**config.mk**
```make
export PLATFORM = asap7
export DESIGN_NAME = instruction_queue
export DESIGN_NICKNAME = d
export VERILOG_FILES = /design/src/rtl/instruction_queue.sv
export SDC_FILE = /design/constraint.sdc
export NUM_CORES = 1
export LEC_CHECK = 0
export ABC_AREA = 1
export ABC_CLOCK_PERIOD_IN_PS = 495
export BUFFER_PORTS_ARGS = -buffer_cell BUFx2_ASAP7_75t_R
export CAP_MARGIN = 20
export CORE_MARGIN = 0.5
export CORE_UTILIZATION = 30
export CORNER = TC
export DETAILED_ROUTE_END_ITERATION = 6
export PLACE_DENSITY_LB_ADDON = 0.25
export REMOVE_ABC_BUFFERS = 1
export SYNTH_ARGS = -nofsm -noshare
export SYNTH_HDL_FRONTEND = slang
export SYNTH_SLANG_ARGS = --single-unit
```
**constraint.sdc**
```tcl
# times in ps, capacitances in fF
create_clock -name CLK -period 495 [get_ports CLK]
set_input_delay 148.5 -clock CLK [delete_from_list [all_inputs] [get_ports CLK]]
set_output_delay 148.5 -clock CLK [all_outputs]
set_load 1 [all_outputs]
```
**src/rtl/instruction_queue.sv**
```systemverilog
// DEPTH-entry instruction prefetch queue with combinational field decode of the head entry.
// Circular buffer with explicit pointer wrap, so DEPTH need not be a power of two.
module instruction_queue #(
  parameter int INSTR_W = 16,
  parameter int DEPTH   = 4,
  parameter int OPC_W   = 4,
  parameter int REG_W   = 4,
  parameter int IMM_W   = 8
) (
  input  logic                         CLK,
  input  logic                         Reset,
  input  logic [INSTR_W-1:0]           input_IR_Instru,
  input  logic                         input_IR_valid,
  output logic                         Output_IR_ready,
  input  logic                         input_IR_advance,
  input  logic                         input_IR_flush,
  output logic                         Output_IR_valid,
  output logic [INSTR_W-1:0]           Output_IR_Instru,
  output logic [OPC_W-1:0]             Output_IR_Opcode,
  output logic [REG_W-1:0]             Output_IR_RegD,
  output logic [REG_W-1:0]             Output_IR_RegA,
  output logic [REG_W-1:0]             Output_IR_RegB,
  output logic [INSTR_W-1:0]           Output_IR_Imm,
  output logic [$clog2(DEPTH+1)-1:0]   Output_IR_Count,
  output logic                         Output_IR_Drop
);

  localparam int CNT_W = $clog2(DEPTH + 1);
  localparam int PTR_W = $clog2(DEPTH);
  localparam logic [CNT_W-1:0] FULL_CNT = CNT_W'(DEPTH);
  localparam logic [PTR_W-1:0] LAST_PTR = PTR_W'(DEPTH - 1);

  logic [INSTR_W-1:0] mem_q [DEPTH];
  logic [PTR_W-1:0]   wr_ptr_q, wr_ptr_d;
  logic [PTR_W-1:0]   rd_ptr_q, rd_ptr_d;
  logic [CNT_W-1:0]   cnt_q, cnt_d;
  logic               drop_q, drop_d;
  logic               full, empty;
  logic               push_acc, pop_acc, push_rej;
  logic [INSTR_W-1:0] head;

  function automatic logic [PTR_W-1:0] ptr_inc(input logic [PTR_W-1:0] p);
    return (p == LAST_PTR) ? '0 : p + PTR_W'(1);
  endfunction

  function automatic logic [INSTR_W-1:0] sign_ext(input logic [INSTR_W-1:0] w);
    logic [INSTR_W-1:0] r;
    for (int i = 0; i < INSTR_W; i++) begin
      r[i] = (i < IMM_W) ? w[i] : w[IMM_W-1];
    end
    return r;
  endfunction

  assign full     = (cnt_q == FULL_CNT);
  assign empty    = (cnt_q == '0);
  // Flush wins over a concurrent push or advance.
  assign push_acc = input_IR_valid && !full && !input_IR_flush;
  assign pop_acc  = input_IR_advance && !empty && !input_IR_flush;
  assign push_rej = input_IR_valid && full && !input_IR_flush;

  always_comb begin
    wr_ptr_d = wr_ptr_q;
    rd_ptr_d = rd_ptr_q;
    cnt_d    = cnt_q;
    drop_d   = drop_q;
    if (input_IR_flush) begin
      wr_ptr_d = '0;
      rd_ptr_d = '0;
      cnt_d    = '0;
      drop_d   = 1'b0;
    end else begin
      if (push_acc) wr_ptr_d = ptr_inc(wr_ptr_q);
      if (pop_acc)  rd_ptr_d = ptr_inc(rd_ptr_q);
      case ({push_acc, pop_acc})
        2'b10:   cnt_d = cnt_q + CNT_W'(1);
        2'b01:   cnt_d = cnt_q - CNT_W'(1);
        default: cnt_d = cnt_q;
      endcase
      if (push_rej) drop_d = 1'b1;
    end
  end

  always_ff @(posedge CLK) begin
    if (Reset) begin
      wr_ptr_q <= '0;
      rd_ptr_q <= '0;
      cnt_q    <= '0;
      drop_q   <= 1'b0;
    end else begin
      wr_ptr_q <= wr_ptr_d;
      rd_ptr_q <= rd_ptr_d;
      cnt_q    <= cnt_d;
      drop_q   <= drop_d;
    end
  end

  // Storage is not reset; stale contents are hidden behind the valid mask.
  always_ff @(posedge CLK) begin
    if (push_acc && !Reset) mem_q[wr_ptr_q] <= input_IR_Instru;
  end

  assign head = empty ? '0 : mem_q[rd_ptr_q];

  assign Output_IR_ready  = !full;
  assign Output_IR_valid  = !empty;
  assign Output_IR_Count  = cnt_q;
  assign Output_IR_Drop   = drop_q;
  assign Output_IR_Instru = head;
  assign Output_IR_Opcode = head[INSTR_W-1 -: OPC_W];
  assign Output_IR_RegD   = head[INSTR_W-OPC_W-1 -: REG_W];
  assign Output_IR_RegA   = head[INSTR_W-OPC_W-REG_W-1 -: REG_W];
  assign Output_IR_RegB   = head[REG_W-1:0];
  assign Output_IR_Imm    = sign_ext(head);

endmodule

```
; Word-level counts from Yosys, hierarchy flattened
; Memory sizes are Yosys's and may differ from the RTL's. A register that Yosys moved wholly into a read port is not among the register bits.
; Index checks and enable logic that the tools add are counted.
[totals]
regBits = 8
latch_bits = 0
ramBits = 64
mem_bits_ro = 0
output_inout_bits = 54
n_memories = 1
[op_classes]
n_addsub = 4
n_mul = 0
div = 0
magnitude_cmp = 0
eq_ne = 5
n_shift = 0
muxes = 8
bitwise = 0
n_reduce_logical = 14
[memory_table]
columns = memory, words, width, read_ports, rd_clocked_by_memory_dff, wr, line_no
row1 = mem_q, 4, 16, 1, 1, 1, 33  ; logic [INSTR_W-1:0] mem_q [DEPTH];
[ops]
columns = cell, n
row1 = 16-bit two-way mux, 1
row2 = 2-bit two-way mux, 4
row3 = 1-bit logical AND, 7
row4 = 2-bit == test (second input constant), 3
row5 = 3-bit one-hot mux with 2 select lines, 1
row6 = 2-bit by 1-bit adder with 2-bit output (second input constant), 2
row7 = 1-bit logical NOT, 4
row8 = 3-bit by 1-bit adder with 3-bit output (second input constant), 1
row9 = 3-bit == test (second input constant), 1
row10 = 3-bit logical NOT, 1
row11 = 3-bit by 1-bit subtractor with 3-bit output (second input constant), 1
row12 = 2-bit by 1-bit == test with 1-bit output (second input constant), 1
row13 = 1-bit two-way mux, 2
row14 = 2-bit nonzero test, 1
row15 = 2-bit OR reduction, 1

; Longest topological paths before layout
; Gate-level depths: netlist (run 1).
[depth]
ltp_word = 7
ltp_mapped = 8
ltp_nobuf = 7

; Least setup slack after synthesis (run 1)
; Ideal clock, no wire load.
[synth_timing]
path_kind = reg2out
startpoint = register cnt_q[2] (netlist: Output_IR_Count[2])
endpoint = output port Output_IR_Imm[10]
t_arrival_ps = 265.1
t_required_ps = 346.5
slack_ps = 81.4
stages_incl_launch_ff = 6
path_cell_list = DFFHQNx1 INVx2 NOR2x1 BUFx2 AOI21x1 BUFx2
[synth_between]
elab_chain_len = 2
[synth_lines]
columns = element, line_no
row1 = from (decl), 36  ; logic [CNT_W-1:0] cnt_q, cnt_d;
row2 = from (signal assigned), 92  ; cnt_q <= cnt_d;
row3 = 3-bit logical NOT, 55  ; assign empty = (cnt_q == '0);
row4 = 16-bit two-way mux, 102  ; assign head = empty ? '0 : mem_q[rd_ptr_q];
row5 = to (decl), 23  ; output logic [INSTR_W-1:0] Output_IR_Imm,
; No other way between the ends.

; Worst setup path in the final report (run 1)
[layout_timing]
startpoint = register cnt_q[1] (netlist: Output_IR_Count[1])
endpoint = output port Output_IR_RegB[0]
[layout_between]
elab_chain_len = 2
[layout_lines]
columns = element, line_no
row1 = 3-bit logical NOT, 55
row2 = 16-bit two-way mux, 102
row3 = to (decl), 22  ; output logic [REG_W-1:0] Output_IR_RegB,
; No other way between the ends.

==> flow_summary.yaml, run 1 <==
run_status:
  status: "complete, no violations"
setup_path:
  ws_path_type: "reg -> out"
  cp_data_arrival_time_ps: 319
  max_stage_delay_ps: 68
  setup.worst_path.end_class: "output pin"
  crit_path_start_kind: "register"
  critical-path-slowest-cell: "DFFHQNx1"
  timing.critical_path.required_ps: 347
  timing.critical_path.buf_inv: 2
  cpLargestDelayFamily: "simple AND/OR/NAND/NOR gates"
  crit_fanout: 11
  path_cells: "NAND2x2 -> NOR2x1 -> BUFx3 -> AOI21x1 -> BUFx2"
power:
  sequentialPowerShare: 0.522
  swShare: 0.269
  power_switching_mw: 0.111
  power.share.combinational: 0.183
  power_leakage_nw: 58.8
  max-vdd-ir-drop_uv: 1600
  totalPowerFinal_mw: 0.413
  power-per-cell-area_nw_per_um2: 6220
  clock_group_share_of_total_power: 0.294
  power_report.internal_total_mw: 0.302
clock_tree:
  cts-htree-levels: 3
  root_buffer: "BUFx4"
  clkTransAtPathRegs_ps: 24
  cts-hold-fix-buffers: 0
  cts-resized-gates: 0
  numClockSinks: 74
  cts-buffers-inserted: 9
  tritoncts: "done"
  clkLatencyLatePin_ps: 62
  cts_max_path_buffers: 2
  post_cts.repair.setup_buffers: 0
timing:
  finClkSkew_ps: 3.49
  rsz0062_at_grt: "false"
  timing_worst_slew_pin_value_ps: 188
  max-slew-margin-rel: 0.413
  finalCritPeriodShare: 0.945
  fmax_mhz: 2140
  fin_crit_ps: 468
  hold_viol: 0
  setup_viol: 0
  final-max-slew-violation-count: 0
synthesis:
  ys_top_cells_by_area: "DFFHQNx1, AO21x1, NAND2x1"
  post_synth_fa_ha_maj_area_fraction: 0
  share_of_synthesized_cell_area_in_and_or_nand_and_nor_gates: 0.259
  synth.lib_cells_used.distinct: 19
  post-synth-top-area-fraction: 0.359
  synth_most_common_cell: "AO21x1"
  synthesized_area_fraction_occupied_by_ao_oa_aoi_and_oai_cells: 0.259
  post_synth_instance_area_um2: 60.1
  syn_area_per_cell_um2: 0.117
  yosysWarnings: 1
  dominant_synthesized_flop_cell: "DFFHQNx1"
  synth-xor-area-share: 0
  synth_commonest_cells: "AO21x1, DFFHQNx1, NAND2x1"
  synth_largest_area_cell: "DFFHQNx1"
  netlist_instances: 514
  seq_cells_post_synth: 74
  yosysSeqAreaShare: 0.359
  dominant_combinational_cell_family_by_area_after_synthesis: "compound AO/OA/AOI/OAI gates"
  async_flop_share: 0
floorplanning:
  chipWidth_um: 15.1
  core.rowCount: 52
  top_level_ports: 75
  die_h_um: 15.1
  initial_utilization: 0.303
  core_area_um2: 198
  die_area_um2: 229
final_layout:
  fillerInstances: 966
  n_antenna_cell: 0
  area_growth_syn_to_layout_pct: 10.5
  final_nets: 570
  drive_gt1_frac: 0.207
  final-instance-count-excl-fill: 656
  final_design_area_no_fill_um2: 66.4
route:
  dr_total_vias: 4435
  routedWlPerCell_um: 2.10
  totalWireLength_mm: 1.38
  detail_route.first_pass.iterations: 4
  drcViolationCount: 0
  routed_via_density: 6.76
  first_iter_violations: 100
  final_antenna_net_count: 0
place:
  dp_cells: 642
  postPlaceCellArea_um2: 64.7
  gp_congestion: 0.523
  buffer_ports.inserted: 74
  hpwl_um: 878
job:
  cap_violations: 0
grt:
  grt_pass1_vias: 4209
  wire_length_of_the_first_global_routing_pass_mm: 2.10
  grt_overflow_total: 0
  pin_count_of_the_biggest_net_entering_global_routing: 49
  track_usage: 0.0743
min_path:
  hp-class: "reg -> reg"
==> worst paths after layout <==
check / startpoint / end / slack (ps) / depth (start not counted)
worst max-delay path: Output_IR_Count[1] / Output_IR_RegB[0] / 27 / 5
worst min register to register: mem_q[0][6] / mem_q[0][6] / 63 / 3
worst max register to register: wr_ptr_q[1] / mem_q[1][13] / 169 / 6
worst min-delay path: mem_q[0][6] / mem_q[0][6] / 63 / 3
==> worst min-delay path, cell delays in order, from the launching register on <==
cell and delay, ps:
DFFHQNx1 54, INVx1 11, OAI21x1 7, NAND2x1 7
==> routing by layer <==
layer	GRT usage	vias to the layer above	routed length, um
M3	0.150	210	684
M4	0.0159	54	84
M5	0.0258	0	45
M2	0.170	2441	564
M6	0	0	0
M7	0	-	0
M1	-	1730	-
==> state kept, by name, indices dropped and copies added (netlist names), named ones only <==
signal,cells
mem_q,64
Output_IR_Count,3
rd_ptr_q,2
wr_ptr_q,2
Output_IR_Drop,1
==> cells by family after synthesis <==
family / Yosys count
AOI/OAI and AO/OA: 163
and+or+nand+nor: 161
buffers and inverters: 116
DFF: 74
==> cell usage in the layout (no fill, tap or decap) <==
cell      instances
OR3x1            51
INVx2             3
NAND3x1          16
NAND2x1          71
BUFx2            75
BUFx10            3
OAI21x1          21
NAND2x2           2
DFFHQNx1         74
INVx3             1
BUFx4             9
NOR2x1           17
AO21x1          115
INVx4             1
NOR3x2            1
AOI21x1          21
OA21x2            6
INVx1            49
AND3x1            3
BUFx3            13
==> final cells by class <==
| type | instances | area, um2 | share of cell area |
|---|---|---|---|
| clock buffers | 13 | 1.60 | 0.0242 |
| clock inverters | 1 | 0.0729 | 0.00110 |
| inverters | 53 | 2.41 | 0.0362 |
| multi-input cells | 324 | 31.1 | 0.469 |
| flip-flops and latches | 74 | 21.6 | 0.325 |
| well taps | 104 | 3.03 | 0.0457 |
| repair buffers | 87 | 6.53 | 0.0984 |
==> power groups by stage <==
| stage | Combinational (mW) | Clock (mW) | Sequential (mW) |
|---|---|---|---|
| floorplan | 0.0611 | 0 | 0.222 |
| global placement | 0.0752 | 0 | 0.223 |
| detailed placement | 0.0759 | 0 | 0.223 |
| CTS | 0.0763 | 0.124 | 0.216 |
| global route | 0.0799 | 0.130 | 0.217 |
| finish | 0.0757 | 0.122 | 0.216 |
==> stage by stage <==
step / setup TNS (ps) / hold slack, ps / setup slack (ps) / utilization
after floorplan: -197 / 61.0 / -17.9 / -
after global placement: 0 / 62.2 / 91.5 / 0.327
after detailed placement: 0 / 62.9 / 87.9 / 0.327
after CTS: 0 / 62.8 / 23.2 / 0.335
after global routing: 0 / 65.2 / 10.2 / 0.335
final: 0 / 62.5 / 27.2 / 0.335
No activity file was read; power rests on OpenSTA's default activity.
==> inputs of run 2 (changes only) <==
- CORE_UTILIZATION: 30 -> 50
==> flow_summary.yaml, run 2 (synthesis gave the netlist of run 1 again) <==
grt:
  pin_count_of_the_biggest_net_entering_global_routing: 49
  wire_length_of_the_first_global_routing_pass_mm: 1.90
  grt_pass1_vias: 4101
  grt_overflow_total: 0
  track_usage: 0.107
setup_path:
  cpLargestDelayFamily: "buffers and inverters"
  crit_fanout: 33
  timing.critical_path.required_ps: 347
  crit_top_cell: "AO21x1"
  path_cells: "BUFx6f -> INVx1 -> BUFx3 -> AO21x1 -> AO21x1 -> AOI21x1 -> BUFx2"
  crit_path_start_kind: "register"
  ws_path_type: "reg -> out"
  critical_path_depth: 7
  timing.critical_path.buf_inv: 4
  rr_worst_depth: 5
  cp_data_arrival_time_ps: 314
  r2r_start: "wr_ptr_q[1]"
  setup.worst_path.end_class: "output pin"
  max_stage_delay_ps: 56
  critical-path-slowest-cell: "DFFHQNx1"
floorplanning:
  die_area_um2: 143
  die_h_um: 12.0
  initial_utilization: 0.510
  core_area_um2: 118
  core.rowCount: 40
  top_level_ports: 75
  chipWidth_um: 12.0
route:
  drcViolationCount: 0
  dr_total_vias: 4390
  m2_length_um: 463
  routed_via_density: 6.97
  detail_route.first_pass.iterations: 3
  final_antenna_net_count: 0
  routedWlPerCell_um: 1.88
  m3RoutedLength_um: 576
  detail_route_m4_wl_um: 106
  totalWireLength_mm: 1.18
  first_iter_violations: 69
final_layout:
  largest_reg_flops: 64
  drive_gt1_frac: 0.205
  final-instance-count-excl-fill: 630
  max_flop_register: "mem_q"
  layout.cells.most_common_list: "AO21x1, BUFx2, DFFHQNx1"
  most_frequent_standard_cell_in_the_layout_excluding_fill_and_tap_cells: "AO21x1"
  n_antenna_cell: 0
  area_growth_syn_to_layout_pct: 9.71
  final_nets: 568
power:
  totalPowerFinal_mw: 0.426
  power-per-cell-area_nw_per_um2: 6470
  power_leakage_nw: 59.2
  max-vdd-ir-drop_uv: 3200
clock_tree:
  cts-resized-gates: 0
  numClockSinks: 74
  cts-buffers-inserted: 9
  clkLatencyLatePin_ps: 62
  root_buffer: "BUFx4"
  clkTransAtPathRegs_ps: 23
  cts_max_path_buffers: 2
  cts-htree-levels: 3
  post_cts.repair.setup_buffers: 0
  tritoncts: "done"
  cts-hold-fix-buffers: 0
place:
  pre_cts_slack_ps: 85.7
  hpwl_um: 750
  dp_cells: 616
  buffer_ports.inserted: 74
  gp_congestion: 0.519
timing:
  final-max-slew-violation-count: 0
  rsz0062_at_grt: "false"
  holdWs_ps: 62.3
  worst_path_setup_slack_after_routing_ps: 32.0
  fmax_mhz: 2160
  finalCritPeriodShare: 0.935
  finClkSkew_ps: 3.30
  hold_viol: 0
  timing_worst_slew_pin_value_ps: 182
  fin_crit_ps: 463
  max-slew-margin-rel: 0.433
  setup_viol: 0
min_path:
  hold_depth: 3
  hp-class: "reg -> reg"
  holdCritStartpoint: "mem_q[0][10]"
job:
  cap_violations: 0
run_status:
  status: "complete, no violations"
[run 2: changes by cell type in the layout (fill, tap and decap cells not counted), sizes merged]
| cell | change |
|---|---|
| INV | -1 |
| BUF | -1 |
[run 2: metrics by stage]
step,setup TNS [ps],util,area [um2]
6_report,0,0.559,65.9
3_5_place_dp,0,0.542,63.9
3_3_place_gp,0,0.542,63.9
5_1_grt,0,0.559,65.9
2_1_floorplan,-197,-,55.1
4_1_cts,0,0.559,65.8
[run 2: final cells by class]
type	instances	area, um2
clock buffer	14	1.95
multi-input combinational	324	31.2
timing repair buffer	85	6.42
sequential	74	21.6
tap	80	2.33
fill	658	51.9
inverter	53	2.41
[run 2: worst reg2reg max path, stage by stage, from the launching register on]
cell and delay (ps):
DFFHQNx1 114, INVx2 23, NOR2x1 70, INVx1 92
OR3x1 48, NAND2x1 12
[run 2: metal layers]
layer  global-route usage  vias up  share of wire
M7                      0        -              0
M1                      -     1726              -
M5                 0.0288        0          0.030
M2                  0.256     2362           0.39
M3                  0.211      246           0.49
M6                      0        0              0
M4                 0.0256       56          0.090
[run 2: where the power goes]
part / switching [mW] / leakage, nW / internal, mW
sequential: 0.00970 / 16.3 / 0.206
clock: 0.0603 / 2.61 / 0.0752
combinational: 0.0399 / 40.3 / 0.0353
[run 2: worst paths after layout]
check	end	slack [ps]
min	mem_q[0][10]	62
max reg2reg	mem_q[1][9]	124
min reg2reg	mem_q[0][10]	62
max	Output_IR_RegB[0]	32
==> inputs of run 3 (changes only) <==
- CELL_PAD_IN_SITES_DETAIL_PLACEMENT: not set -> 1
- CELL_PAD_IN_SITES_GLOBAL_PLACEMENT: not set -> 1
- CORE_UTILIZATION: 50 -> 44
==> flow_summary.yaml, run 3 (synthesis gave the netlist of run 1 again) <==
run_status:
  status: "complete, no violations"
final_layout:
  drive_gt1_frac: 0.207
  most_frequent_standard_cell_in_the_layout_excluding_fill_and_tap_cells: "AO21x1"
  area_growth_syn_to_layout_pct: 9.30
  layout.cells.most_common_list: "AO21x1, BUFx2, DFFHQNx1"
  n_antenna_cell: 0
  final_nets: 568
  largest_reg_flops: 64
  final-instance-count-excl-fill: 638
  max_flop_register: "mem_q"
grt:
  grt.m2_usage: 0.238
  grt_use_m3: 0.212
  pin_count_of_the_biggest_net_entering_global_routing: 49
  globalRoutem4Util: 0.0302
  track_usage: 0.106
  wire_length_of_the_first_global_routing_pass_mm: 2.13
  gr-max-usage-layer: "M2"
  grt_pass1_vias: 4348
  grt_overflow_total: 0
timing:
  fin_crit_ps: 462
  timing_worst_slew_pin_value_ps: 193
  finalCritPeriodShare: 0.934
  fmax_mhz: 2160
  hold_viol: 0
  holdWs_ps: 62.9
  finClkSkew_ps: 2.97
  max-slew-margin-rel: 0.396
  worst_path_setup_slack_after_routing_ps: 32.6
  final-max-slew-violation-count: 0
  setup_viol: 0
  final.setup.tns_ps: 0
  rsz0062_at_grt: "false"
route:
  drcViolationCount: 0
  dr_total_vias: 4458
  routed_via_density: 6.99
  m3RoutedLength_um: 674
  detail_route_m4_wl_um: 110
  totalWireLength_mm: 1.34
  final_antenna_net_count: 0
  m2_length_um: 514
  first_iter_violations: 63
  routedWlPerCell_um: 2.10
  detail_route.first_pass.iterations: 3
place:
  gp_congestion: 0.501
  buffer_ports.inserted: 74
  dp_cells: 622
  hpwl_um: 866
  pre_cts_slack_ps: 88.9
floorplanning:
  core.rowCount: 43
  die_h_um: 12.7
  initial_utilization: 0.446
  die_area_um2: 161
  core_area_um2: 135
  top_level_ports: 75
  chipWidth_um: 12.7
setup_path:
  crit_fanout: 15
  setup.worst_path.end_class: "output pin"
  critical_path_depth: 6
  critical-path-slowest-cell: "DFFHQNx1"
  path_cells: "INVx1 -> BUFx3 -> AO21x1 -> AO21x1 -> AOI21x1 -> BUFx2"
  timing.critical_path.buf_inv: 3
  timing.critical_path.required_ps: 347
  crit_top_cell: "AO21x1"
  crit_path_start_kind: "register"
  max_stage_delay_ps: 57
  cpLargestDelayFamily: "buffers and inverters"
  r2r_start: "wr_ptr_q[1]"
  rr_worst_depth: 5
  ws_path_type: "reg -> out"
  cp_data_arrival_time_ps: 314
power:
  power_leakage_nw: 58.2
  power-per-cell-area_nw_per_um2: 6230
  totalPowerFinal_mw: 0.409
  max-vdd-ir-drop_uv: 2110
clock_tree:
  cts_max_path_buffers: 2
  clkTransAtPathRegs_ps: 24
  cts-resized-gates: 0
  tritoncts: "done"
  root_buffer: "BUFx4"
  cts-buffers-inserted: 9
  clkLatencyLatePin_ps: 63
  post_cts.repair.setup_buffers: 0
  cts-htree-levels: 3
  cts-hold-fix-buffers: 0
  numClockSinks: 74
min_path:
  hold_depth: 3
  hp-class: "reg -> reg"
  holdCritStartpoint: "mem_q[0][14]"
job:
  cap_violations: 0
run 3: power breakdown:
| group | switching [mW] | internal, mW |
|---|---|---|
| combinational | 0.0405 | 0.0354 |
| clock | 0.0618 | 0.0551 |
| sequential | 0.0100 | 0.206 |
| total | 0.112 | 0.296 |
run 3: final timing paths:
check / to / slack [ps]
min reg2reg: mem_q[0][14] / 63
max reg2reg: mem_q[1][6] / 130
max: Output_IR_Instru[5] / 33
min: mem_q[0][14] / 63
run 3: metrics by stage:
step | area (um2) | util
final | 65.6 | 0.487
after global routing | 65.6 | 0.487
after CTS | 65.6 | 0.487
after detailed placement | 64.0 | 0.475
after global placement | 64.0 | 0.475
after floorplan | 55.1 | -
run 3: worst register-to-register path, stage delays in order, from the launching register on:
cell and delay [ps]:
DFFHQNx1 107, INVx2 22, NOR2x1 71, INVx1 94, OR3x1 49, NAND2x1 13
run 3: area by class of cell:
cell class / instances / area [um2]
Tap cell: 86 / 2.51
Multi-Input combinational cell: 324 / 31.1
Inverter: 53 / 2.41
Sequential cell: 74 / 21.6
Fill cell: 957 / 69.2
Clock inverter: 1 / 0.0729
Clock buffer: 15 / 1.57
Timing Repair Buffer: 85 / 6.36
run 3: metal layers:
metal,vias to the layer above,share of wire
M7,-,0
M6,0,0
M5,0,0.028
M4,57,0.082
M3,249,0.50
M2,2424,0.38
M1,1728,-
